`src/rtl/motor_mmio_multi.sv`:
```
// APB3 register block commanding NUM_CH stepper channels: signed step commands,
// per-channel load strobes, armed completion detection and a level interrupt.
module motor_mmio_multi #(
  parameter int NUM_CH = 2,
  parameter int CNT_W  = 32
) (
  input  logic                    PCLK,
  input  logic                    PRESERN,
  input  logic                    PSEL,
  input  logic                    PENABLE,
  input  logic                    PWRITE,
  input  logic [31:0]             PADDR,
  input  logic [31:0]             PWDATA,
  output logic [31:0]             PRDATA,
  output logic                    PREADY,
  output logic                    PSLVERR,
  input  logic [NUM_CH*CNT_W-1:0] cnt_in,
  input  logic [NUM_CH-1:0]       dir_in,
  output logic [NUM_CH*CNT_W-1:0] cnt_out,
  output logic [NUM_CH-1:0]       dir_out,
  output logic [NUM_CH-1:0]       load,
  output logic                    FABINT
);

  localparam logic [3:0] W_STATUS = 4'd8;
  localparam logic [3:0] W_IRQ_EN = 4'd9;
  localparam logic [3:0] W_BUSY   = 4'd10;

  logic [3:0]        w;
  logic              acc, wr, cmd_hit, mapped;
  logic [NUM_CH-1:0] done, armed, irq_en, last_zero, zero, evt;
  logic [CNT_W-1:0]  wmag;
  logic              unused_bits;

  // Magnitude of a two's-complement count; the most-negative value maps to 2^(CNT_W-1).
  function automatic logic [CNT_W-1:0] cmd_mag(input logic [CNT_W-1:0] v);
    logic signed [CNT_W-1:0] s;
    s = signed'(v);
    return s[CNT_W-1] ? $unsigned(-s) : v;
  endfunction

  function automatic logic [31:0] cmd_readback(input logic [CNT_W-1:0] c, input logic fwd);
    logic signed [32:0] v;
    v = signed'(33'(c));
    if (!fwd) v = -v;
    return v[31:0];
  endfunction

  assign w           = PADDR[5:2];
  assign acc         = PSEL & PENABLE;
  assign wr          = acc & PWRITE;
  assign cmd_hit     = ({28'd0, w} < 32'(NUM_CH));
  assign mapped      = cmd_hit | (w == W_STATUS) | (w == W_IRQ_EN) | (w == W_BUSY);
  assign wmag        = cmd_mag(PWDATA[CNT_W-1:0]);
  assign PREADY      = 1'b1;
  assign PSLVERR     = acc & ~mapped;
  assign FABINT      = |(done & irq_en);
  assign unused_bits = ^{PADDR[31:6], PADDR[1:0], PWDATA};

  always_comb begin
    zero = '0;
    evt  = '0;
    for (int k = 0; k < NUM_CH; k++) begin
      zero[k] = (cnt_in[k*CNT_W +: CNT_W] == '0);
      evt[k]  = armed[k] & zero[k] & ~last_zero[k];
    end
  end

  always_comb begin
    PRDATA = '0;
    if (acc) begin
      for (int k = 0; k < NUM_CH; k++) begin
        if (w == 4'(k)) PRDATA = cmd_readback(cnt_in[k*CNT_W +: CNT_W], dir_in[k]);
      end
      case (w)
        W_STATUS: PRDATA = 32'(done);
        W_IRQ_EN: PRDATA = 32'(irq_en);
        W_BUSY:   PRDATA = 32'(armed);
        default:  ;
      endcase
    end
  end

  // A command write outranks a same-edge completion; a completion outranks W1C.
  always_ff @(posedge PCLK or negedge PRESERN) begin
    if (!PRESERN) begin
      cnt_out   <= '0;
      dir_out   <= '0;
      load      <= '0;
      done      <= '0;
      armed     <= '0;
      irq_en    <= '0;
      last_zero <= '1;
    end else begin
      last_zero <= zero;
      load      <= '0;
      if (wr && w == W_IRQ_EN) irq_en <= PWDATA[NUM_CH-1:0];
      for (int k = 0; k < NUM_CH; k++) begin
        if (wr && w == 4'(k)) begin
          cnt_out[k*CNT_W +: CNT_W] <= wmag;
          dir_out[k]                <= ~PWDATA[CNT_W-1];
          load[k]                   <= (wmag != '0);
          armed[k]                  <= (wmag != '0);
          done[k]                   <= (wmag == '0);
        end else if (evt[k]) begin
          done[k]  <= 1'b1;
          armed[k] <= 1'b0;
        end else if (wr && w == W_STATUS && PWDATA[k]) begin
          done[k] <= 1'b0;
        end
      end
    end
  end

endmodule

```
`config.mk`:
```
export PLATFORM = asap7
export DESIGN_NAME = motor_mmio_multi
export DESIGN_NICKNAME = d
export VERILOG_FILES = /design/src/rtl/motor_mmio_multi.sv
export SDC_FILE = /design/constraint.sdc
export NUM_CORES = 1
export LEC_CHECK = 0
export BUFFER_PORTS_ARGS = -buffer_cell BUFx2_ASAP7_75t_R
export CORE_UTILIZATION = 44
export CORNER = TC
export DETAILED_ROUTE_END_ITERATION = 8
export GPL_ROUTABILITY_DRIVEN = 0
export PLACE_DENSITY = 0.71
export SYNTH_ARGS = -nofsm -noshare
export SYNTH_HDL_FRONTEND = slang
export SYNTH_SLANG_ARGS = --single-unit
```
`constraint.sdc`:
```
# times in ps, capacitances in fF
create_clock -name PCLK -period 710 [get_ports PCLK]
set_clock_uncertainty 15 [all_clocks]
set_input_delay 0 -clock PCLK [delete_from_list [all_inputs] [get_ports PCLK]]
set_output_delay 0 -clock PCLK [all_outputs]
set_load 2 [all_outputs]
```
=== After elaboration in Yosys (flattened, before gate mapping) ===
Cells that the tools add are included.

* Bits in registers: 76
* Input bits: 135

* $add $sub $neg: 3
* $lt $le $gt $ge: 1
* Equality and inequality tests: 4
* Muxes and demuxes: 19
* Bitwise logic cells: 15
* Reductions and logical operators: 16

{| class="wikitable"
|+ Operator list
! operator !! count
|-
| $mux 32 || 6
|-
| $logic_not 32->1 || 3
|-
| $neg 32->32 || 3
|-
| $pmux 32 s3 || 1
|-
| $reduce_bool 32->1 || 1
|-
| $eq 4x4->1 const B || 3
|-
| $mux 1 || 12
|-
| $and 1x1->1 || 7
|-
| $logic_and 1x1->1 || 6
|-
| $reduce_bool 3->1 || 2
|-
| $eq 4x1->1 const B || 1
|-
| $logic_not 4->1 || 1
|-
| $lt 4x2->1 const B || 1
|-
| $not 1->1 || 4
|-
| $reduce_bool 2->1 || 2
|-
| $or 1x1->1 || 3
|-
| $and 2x2->2 || 1
|-
| $reduce_or 2->1 || 1
|}

=== Longest topological paths before layout ===
Gate-level depths: netlist of run 1.

* Depth in word-level cells: 7
* Mapped depth: 9
* Mapped depth without buffers: 7

=== Least setup slack after synthesis of run 1 ===
OpenSTA, ideal clock, no wires.

* Kind: input-to-reg
* Start: input cnt_in[35]
* End: register done[1]
* Setup time: 23.1 ps
* Arrival: 328.5 ps
* Data required time: 671.9 ps
* Setup slack: 343.4 ps
* Cell stages on the path: 9
* Cells stage by stage: OR5x1 OR5x1 BUFx3 OR4x1 BUFx6f OR5x1 OR5x1 OA21x2 NAND2x1

* Word-level cells in the longest chain between the ends: 5

{| class="wikitable"
|+ Ends and longest elaborated chain
! element !! RTL line !! RTL
|-
| from (decl) || 17 || <nowiki>input logic [NUM_CH*CNT_W-1:0] cnt_in,</nowiki>
|-
| $logic_not 32->1 * || 64 || <nowiki>zero[k] = (cnt_in[k*CNT_W +: CNT_W] == '0);</nowiki>
|-
| $and 1x1->1 * (2 in series) || 65 || <nowiki>evt[k] = armed[k] & zero[k] & ~last_zero[k];</nowiki>
|-
| $mux 1 || 105 || <nowiki>end else if (evt[k]) begin</nowiki>
|-
| $mux 1 || 99 || <nowiki>if (wr && w == 4'(k)) begin</nowiki>
|-
| to (signal, indexed assignment) || 104 || <nowiki>done[k] <= (wmag == '0);</nowiki>
|-
| to (decl) || 31 || <nowiki>logic [NUM_CH-1:0] done, armed, irq_en, last_zero, zero, evt;</nowiki>
|}

Every way passes the cells marked *; elsewhere a longest branch is shown, timed or not.
A chain may end at the register's enable or synchronous reset.

=== Final worst setup path of run 1 ===
* Start: input cnt_in[35]
* End: output PRDATA[30]

* Word-level cells in the longest chain between the ends: 5

{| class="wikitable"
|+ Ends and longest elaborated chain
! element !! RTL line !! RTL
|-
| $neg 32->32 || 45 || <nowiki>if (!fwd) v = -v;</nowiki>
|-
| $mux 32 || 45 ||
|-
| $mux 32 || 73 || <nowiki>if (w == 4'(k)) PRDATA = cmd_readback(cnt_in[k*CNT_W +: CNT_W], dir_in[k]);</nowiki>
|-
| $pmux 32 s3 || 75 || <nowiki>case (w)</nowiki>
|-
| $mux 32 || 71 || <nowiki>if (acc) begin</nowiki>
|-
| to (decl) || 14 || <nowiki>output logic [31:0] PRDATA,</nowiki>
|}

Every way passes these cells.

==> metrics.yaml, run 1 <==
cts_resized: 0
crit_buf_inv: 2
dr.pass1.iters: 4
synthArstFlopShare_pct: 100
fin_cells: 1201
portBuffers: 208
routed_via_density: 6.69
slew_violations: 0
cp-end-kind: "output pin"
rr_startpoint: "armed[1]"
synth_xor_area_share_pct: 15.6
fin_crit_ps: 432
cts_buffers: 9
pwr-share-comb_pct: 44.8
crit_path_cell_trace: "BUFx2 -> OR5x1 -> OR5x1 -> OR4x1 -> OR5x1 -> NAND2x1 -> XNOR2x2 -> AO32x1 -> BUFx2"
power.density_nw_per_um2: 3340
synth_area_leader_cell: "DFFASRHQNx1"
p_int_uw: 265
p_clk_share_pct: 21.5
clk_pin_slew_ps: 24
first_iter_violations: 167
path_max_fanout: 10
htreeDepth: 3
fmax_mhz: 2310
max_stage_delay_ps: 77
nets: 1225
worstRegToRegCells: 8
yosysWarningCount: 1
synth-simple-area-share_pct: 22.5
ys_seq_elements: 76
place_area_um2: 112
finalSetupTns_ps: 0
fin_util_pct: 58.6
p_leak_uw: 0.0904
synth_compound_area_share_pct: 23.4
synthTopCellsByCount: "OA21x2, INVx1, DFFASRHQNx1"
start_kind: "input pin"
status: "finished clean"
num_rows: 53
hold_violations: 0
grt_pass1_vias: 7517
hold_path.class: "in -> reg"
wire_per_inst_um: 1.93
cap_viol_max_count: 0
fp.dieW_um: 16.5
core_area_um2: 207
drive_gt1_share_pct: 54.3
synth_comb_area_leader: "compound AO/OA/AOI/OAI gates"
max-vdd-ir-drop_mv: 1.28
die_h_um: 16.5
slowest_stage: "OR5x1"
finalCritPeriodShare_pct: 60.9
holdPathEnd: "last_zero[1]"
arrival_ps: 417
cts_tree: "done"
cts_root_buffer: "BUFx4"
diodes: 0
rr_endpoint: "done[1]"
seq_area_um2: 28.8
synth_adder_area_share_pct: 0
io_pins: 238
place_hpwl_um: 1740
dpl.cell_count: 1074
synth_area_leaders: "DFFASRHQNx1, OA21x2, XNOR2x2"
synth_top_area_share_pct: 31.1
cts_num_sinks: 76
syn_area_um2: 92.6
routed_wirelength_um: 2320
areaGrowthSynthToFinish_pct: 31.1
fin_area_um2: 121
grt_overflow_total: 0
crit_family: "simple AND/OR/NAND/NOR gates"
setup_viol: 0
hold_path_depth: 6
clkLatencyLatePin_ps: 65
multi_input_area_um2: 56.9
crit_type: "in -> out"
power_frac_seq_pct: 33.7
dieArea_um2: 273
synthFlopType: "DFFASRHQNx1"
drc_errors: 0
cp_common_cell: "OR5x1"
drtAntennaViolNets: 0
track_usage_pct: 10.3
netlist_instances: 720
rsz0062_at_grt: "no"
r2r_setup_slack_ps: 450
grt_pass1_wl_um: 3610
cp.required_ps: 695
fillerInstances: 1136
vias: 8036
grt_max_degree: 60
p_sw_share_pct: 34.6
slew_headroom_pct: 18.6
initial_core_util_pct: 44.7
syn_avg_cell_area_um2: 0.129
ys_seq_area_share_pct: 31.1
hp-start: "cnt_in[61]"
post-synth-top-count-cell: "OA21x2"
synth.distinct_cells: 30
tightestPinTransition_ps: 260
clockBufferDepth: 2
power.switching_uw: 140
==> metrics by stage <==
| stage | hold slack (ps) | total power, uW | setup WS [ps] |
|---|---|---|---|
| after floorplan | -41.7 | 253 | 343 |
| after global placement | -2.43 | 307 | 283 |
| after detailed placement | -1.76 | 308 | 284 |
| after CTS | 0.180 | 407 | 283 |
| after global routing | 0.955 | 420 | 272 |
| final | 2.66 | 406 | 278 |
==> placed cells by master, fill, tap and decap left out, types with 34 or more instances in the layout <==
cell / instances
AO21x1: 54
OA21x2: 95
AND2x2: 46
NAND2x1: 56
TIEHIx1: 77
BUFx2: 319
INVx1: 89
XOR2x2: 38
DFFASRHQNx1: 76
XNOR2x2: 52
OR3x1: 34
==> registers in the layout, indices dropped and copies added, names as in the netlist <==
signal and count:
last_zero 2, irq_en 2, dir_out 2, armed 2, load 2, cnt_out 64, done 2
==> layout make-up <==
type	count	share of cell area (%)
flip-flops and latches	76	23.7
inverters	89	3.21
clock buffers	11	1.07
well taps	106	2.55
clock inverters	5	0.432
repair buffers	322	19.4
multi-input cells	515	46.9
tie cells	77	2.77
==> worst max-delay path by stage <==
stage | to | slack (ps) | cells after the start | startpoint
after floorplan | done[1] | 343 | 9 | cnt_in[35]
after global placement | PRDATA[30] | 283 | 9 | cnt_in[35]
after detailed placement | PRDATA[30] | 284 | 9 | cnt_in[35]
after CTS | PRDATA[30] | 283 | 9 | cnt_in[35]
after global routing | PRDATA[30] | 272 | 9 | cnt_in[35]
final | PRDATA[30] | 278 | 9 | cnt_in[35]
==> power groups by stage <==
stage	sequential [uW]	combinational [uW]	clock, uW
2_1_floorplan	139	115	0
3_3_place_gp	139	168	0
3_5_place_dp	140	169	0
4_1_cts	136	182	88.2
5_1_grt	138	190	91.9
6_report	136	182	87.2
==> kinds of logic (layout without fill, tap and decap cells) <==
logic type / count (synthesis) / after routing
AND/OR/NAND/NOR: 223 / 223
flip-flops: 76 / 76
AO/OA/AOI/OAI: 202 / 202
other: 1 / 77
buffers and inverters: 128 / 427
XOR/XNOR: 90 / 90
==> repair_timing <==
action                                  4_1_cts  5_1_grt
setup buffers                                 0        0
hold buffers                                109        2
endpoints found under the setup margin        0        0
hold endpoints to repair                     89        4
==> per-layer routing <==
| metal | wire [um] | share of wire [%] | GRT usage (%) | vias up |
|---|---|---|---|---|
| M7 | 0 | 0 | 0 | - |
| M6 | 0 | 0 | 0 | 0 |
| M5 | 102 | 4.4 | 2.96 | 0 |
| M4 | 265 | 11 | 3.96 | 123 |
| M3 | 1090 | 47 | 20.3 | 513 |
| M2 | 857 | 37 | 23.1 | 4300 |
| M1 | - | - | - | 3100 |
==> worst register-to-register path, stage by stage (launching register included) <==
cell and delay [ps]:
DFFASRHQNx1 58, INVx1 21, NAND2x1 12, OR5x1 50, BUFx2 23, OA21x2 16
BUFx2 20, NAND2x1 9, BUFx2 19
Note: power is estimated with default switching activity, not from simulation.
==> run 2: changes to the inputs <==
Clock period 710 ps to 432 ps, I/O delays scaled along.
==> run 2 against run 1 <==
Against the previous run: hold slack better by 1.0 ps; count of clock-buffer cells in the layout stayed put; clock power is 51% higher; final cell count is 0.50% higher.
==> metrics.yaml, run 2 (synthesis results as in run 1) <==
status: "finished clean"
mostFrequentLayoutCell: "BUFx2"
drc_errors: 0
hold_path.class: "in -> reg"
htreeDepth: 3
grt_max_degree: 47
num_rows: 53
place_hpwl_um: 1770
rsz0062_at_grt: "no"
top_register: "cnt_out"
crit_type: "in -> out"
grt_pass1_vias: 7573
max-vdd-ir-drop_mv: 1.99
arrival_ps: 379
routed_via_density: 6.65
p_leak_uw: 0.0918
pre_cts_ws_ps: 41.4
cts_buffers: 9
drive_gt1_share_pct: 54.6
die_h_um: 16.5
diodes: 0
start_kind: "input pin"
cp.required_ps: 417
worst_slack_ps: 38.4
cap_viol_max_count: 0
finalCritPeriodShare_pct: 91.1
clk_pin_slew_ps: 22
finalSetupTns_ps: 0
dr.pass1.iters: 4
grt_overflow_total: 0
first_iter_violations: 171
tightestPinTransition_ps: 223
nets: 1233
fp.dieW_um: 16.5
wl_m3_um: 1100
cp-end-kind: "output pin"
cts_num_sinks: 76
track_usage_pct: 10.5
path_max_fanout: 7
power.density_nw_per_um2: 5370
initial_core_util_pct: 44.7
seq_area_um2: 28.8
cts_resized: 0
grt_pass1_wl_um: 3670
setup_viol: 0
dieArea_um2: 273
vias: 8024
largest_reg_flops: 64
slew_headroom_pct: 30.2
final_cell_mix: "BUFx2, OA21x2, INVx1"
wire_per_inst_um: 1.94
fillerInstances: 1131
dr.max_layer_used: "M5"
core_area_um2: 207
areaGrowthSynthToFinish_pct: 31.6
cts_tree: "done"
routed_wirelength_um: 2350
hold_violations: 0
wl_m4_um: 299
clkLatencyLatePin_ps: 63
wl_m2_um: 832
fmax_mhz: 2540
drtAntennaViolNets: 0
clockBufferDepth: 2
slew_violations: 0
multi_input_area_um2: 56.9
cts_root_buffer: "BUFx4"
portBuffers: 208
fin_crit_ps: 394
io_pins: 238
==> run 2: cell count changes in the layout (fill, tap and decap cells not counted) <==
cell | previous run | this run
BUFx3 | 3 | 13
INVx6 | 3 | 0
BUFx2 | 319 | 317
BUFx10 | 1 | 2
BUFx8 | 1 | 0
INVx3 | 1 | 2
==> run 2: where the power goes <==
group          internal, uW  total, uW  switching [uW]
registers               212        224            12.8
logic                   162        299             137
clock network          60.1        132            71.9
total                   434        655             221
==> run 2: layout make-up <==
| cell class | instances | share of cell area (%) |
|---|---|---|
| well taps | 106 | 2.54 |
| tie cells | 77 | 2.76 |
| flip-flops and latches | 76 | 23.6 |
| inverters | 89 | 3.19 |
| clock buffers | 11 | 1.09 |
| clock inverters | 3 | 0.203 |
| repair buffers | 330 | 19.9 |
| multi-input cells | 515 | 46.7 |
==> run 2: per-stage QoR <==
stage	utilization (%)	power, uW	hold slack [ps]	instance area, um^2	instances
detailed placement	54.3	507	13.3	112	1084
finish	58.9	655	3.68	122	1207
CTS	58.9	659	0.555	122	1207
global placement	54.3	505	12.4	112	1084
floorplan	-	416	-41.7	95.9	796
global route	58.9	680	0.0668	122	1207
==> run 2: final timing paths <==
path                       startpoint           end  slack (ps)  cells past startpoint
setup reg to reg             armed[1]       done[1]         191                      7
hold / removal             cnt_in[29]  last_zero[0]           4                      6
hold reg to reg            cnt_out[0]    cnt_out[0]          54                      2
min in group asynchronous     PRESERN  last_zero[1]           9                      7
max in group asynchronous     PRESERN   cnt_out[52]         302                      7
setup / recovery           cnt_in[35]    PRDATA[30]          38                      9
==> run 2: metal layers <==
metal	vias to the layer above	global-route usage, %
M4	127	4.54
M6	0	0
M5	0	2.96
M2	4243	23.3
M1	3114	-
M3	540	20.6
M7	-	0
==> run 2: worst max-delay path, cell delays in order <==
cell	delay, ps
BUFx2	20
OR5x1	63
OR5x1	59
OR4x1	59
OR5x1	62
NAND2x1	17
XNOR2x2	41
AO32x1	32
BUFx2	23
==> run 2: repair_timing <==
item	4_1_cts	5_1_grt
setup endpoints to repair	0	0
setup buffers	0	0
hold buffers	109	0
hold endpoints to repair	118	0
==> run 3: changes to the inputs <==
Settings changed: CORE_ASPECT_RATIO set to 2.
==> run 3 against run 2 <==
Against the previous run: first-iteration DRC count decreased by 44%; sequential power about the same; via count decreased by 1.0%; wire length increased by 5.2%; critical path type unchanged; core utilization increased by 1.2 points; register-to-register slack got worse by 8 ps.
==> metrics.yaml, run 3 (synthesis results as in run 1) <==
dieArea_um2: 276
cts_num_sinks: 76
seq_area_um2: 28.8
rr_startpoint: "armed[1]"
portBuffers: 208
fin_crit_ps: 400
p_leak_uw: 0.0928
cp-end-kind: "output pin"
cts_buffers: 9
top_register: "cnt_out"
crit_type: "in -> out"
die_h_um: 22.5
timing.hold.ws_ps: 0.670
diodes: 0
rsz0062_at_grt: "no"
arrival_ps: 385
slew_headroom_pct: 36.8
drtAntennaViolNets: 0
finalSetupTns_ps: 0
routed_via_density: 6.30
drc_errors: 0
power_uw: 671
grt_pass1_wl_um: 3900
vias: 7944
htreeDepth: 3
io_pins: 238
clk_pin_slew_ps: 22
worstRegToRegCells: 7
start_kind: "input pin"
status: "finished clean"
crit_start: "cnt_in[35]"
cts_tree: "done"
dr.pass1.iters: 4
areaGrowthSynthToFinish_pct: 34.0
clockBufferDepth: 2
fp.dieW_um: 12.3
routed_wirelength_um: 2470
fin_cells: 1260
multi_input_area_um2: 56.9
dpl.cell_count: 1129
grt_overflow_total: 0
grt_max_degree: 47
fillerInstances: 1206
track_usage_pct: 11.1
cap_viol_max_count: 0
clkLatencyLatePin_ps: 66
power.density_nw_per_um2: 5410
fmax_mhz: 2500
setup_viol: 0
grt_pass1_vias: 7877
tightestPinTransition_ps: 202
first_iter_violations: 95
drive_gt1_share_pct: 55.0
slew_violations: 0
core_area_um2: 207
wire_per_inst_um: 1.96
hold_violations: 0
finalCritPeriodShare_pct: 92.7
initial_core_util_pct: 44.8
cts_root_buffer: "BUFx4"
place_hpwl_um: 1950
nets: 1240
largest_reg_flops: 64
final_cell_mix: "BUFx2, OA21x2, INVx1"
mostFrequentLayoutCell: "BUFx2"
num_rows: 75
hold_path.class: "in -> async"
cp.required_ps: 417
path_max_fanout: 9
max-vdd-ir-drop_mv: 3.08
fin_util_pct: 60.0
-- run 3: power by group --
part | leakage [uW] | switching (uW) | internal [uW]
sequential | 0.0124 | 12.9 | 212
combinational | 0.0780 | 136 | 163
clock | 0.00241 | 71.4 | 76.2
total | 0.0928 | 221 | 450
-- run 3: layer usage --
metal,wire [um],track usage [%],vias up,part of all wire (%)
M7,0,0,-,0
M6,0,0,0,0
M5,124,4.32,0,5.0
M4,253,4.53,111,10
M3,1360,25.7,467,55
M2,732,18.9,4236,30
M1,-,-,3130,-
-- run 3: layout make-up --
type	instances	area share, %
clock inverter	2	0.129
sequential	76	23.2
inverter	89	3.14
multi-input combinational	515	45.9
timing repair buffer	337	20.0
tap	150	3.53
tie	77	2.71
clock buffer	14	1.41
-- run 3: through the flow --
step | cell area [um^2] | worst slack, ps
floorplan | 95.9 | 65.4
CTS | 124 | 30.9
detailed placement | 114 | 28.1
finish | 124 | 31.5
global route | 124 | 20.8
global placement | 114 | 28.2
-- run 3: worst paths after layout --
check	endpoint	slack (ps)
worst min-delay path	cnt_out[49]	0.7
worst max register to register	done[1]	183
min in group PCLK	cnt_out[31]	4
worst max-delay path	PRDATA[29]	32
max in group asynchronous	last_zero[0]	302
worst min register to register	cnt_out[63]	55
-- run 3: repair_timing --
| action | CTS | global route |
|---|---|---|
| setup buffers | 0 | 0 |
| hold buffers | 114 | 1 |
| endpoints found under the setup margin | 0 | 0 |
| hold endpoints to repair | 113 | 1 |
| gates resized for setup | 0 | 0 |
-- run 3: worst max-delay path: stages --
cell	delay, ps
BUFx2	20
OR5x1	54
OR5x1	74
OR4x1	56
BUFx3	32
OR4x1	42
NAND2x1	14
XNOR2x2	37
AO32x1	31
BUFx2	23
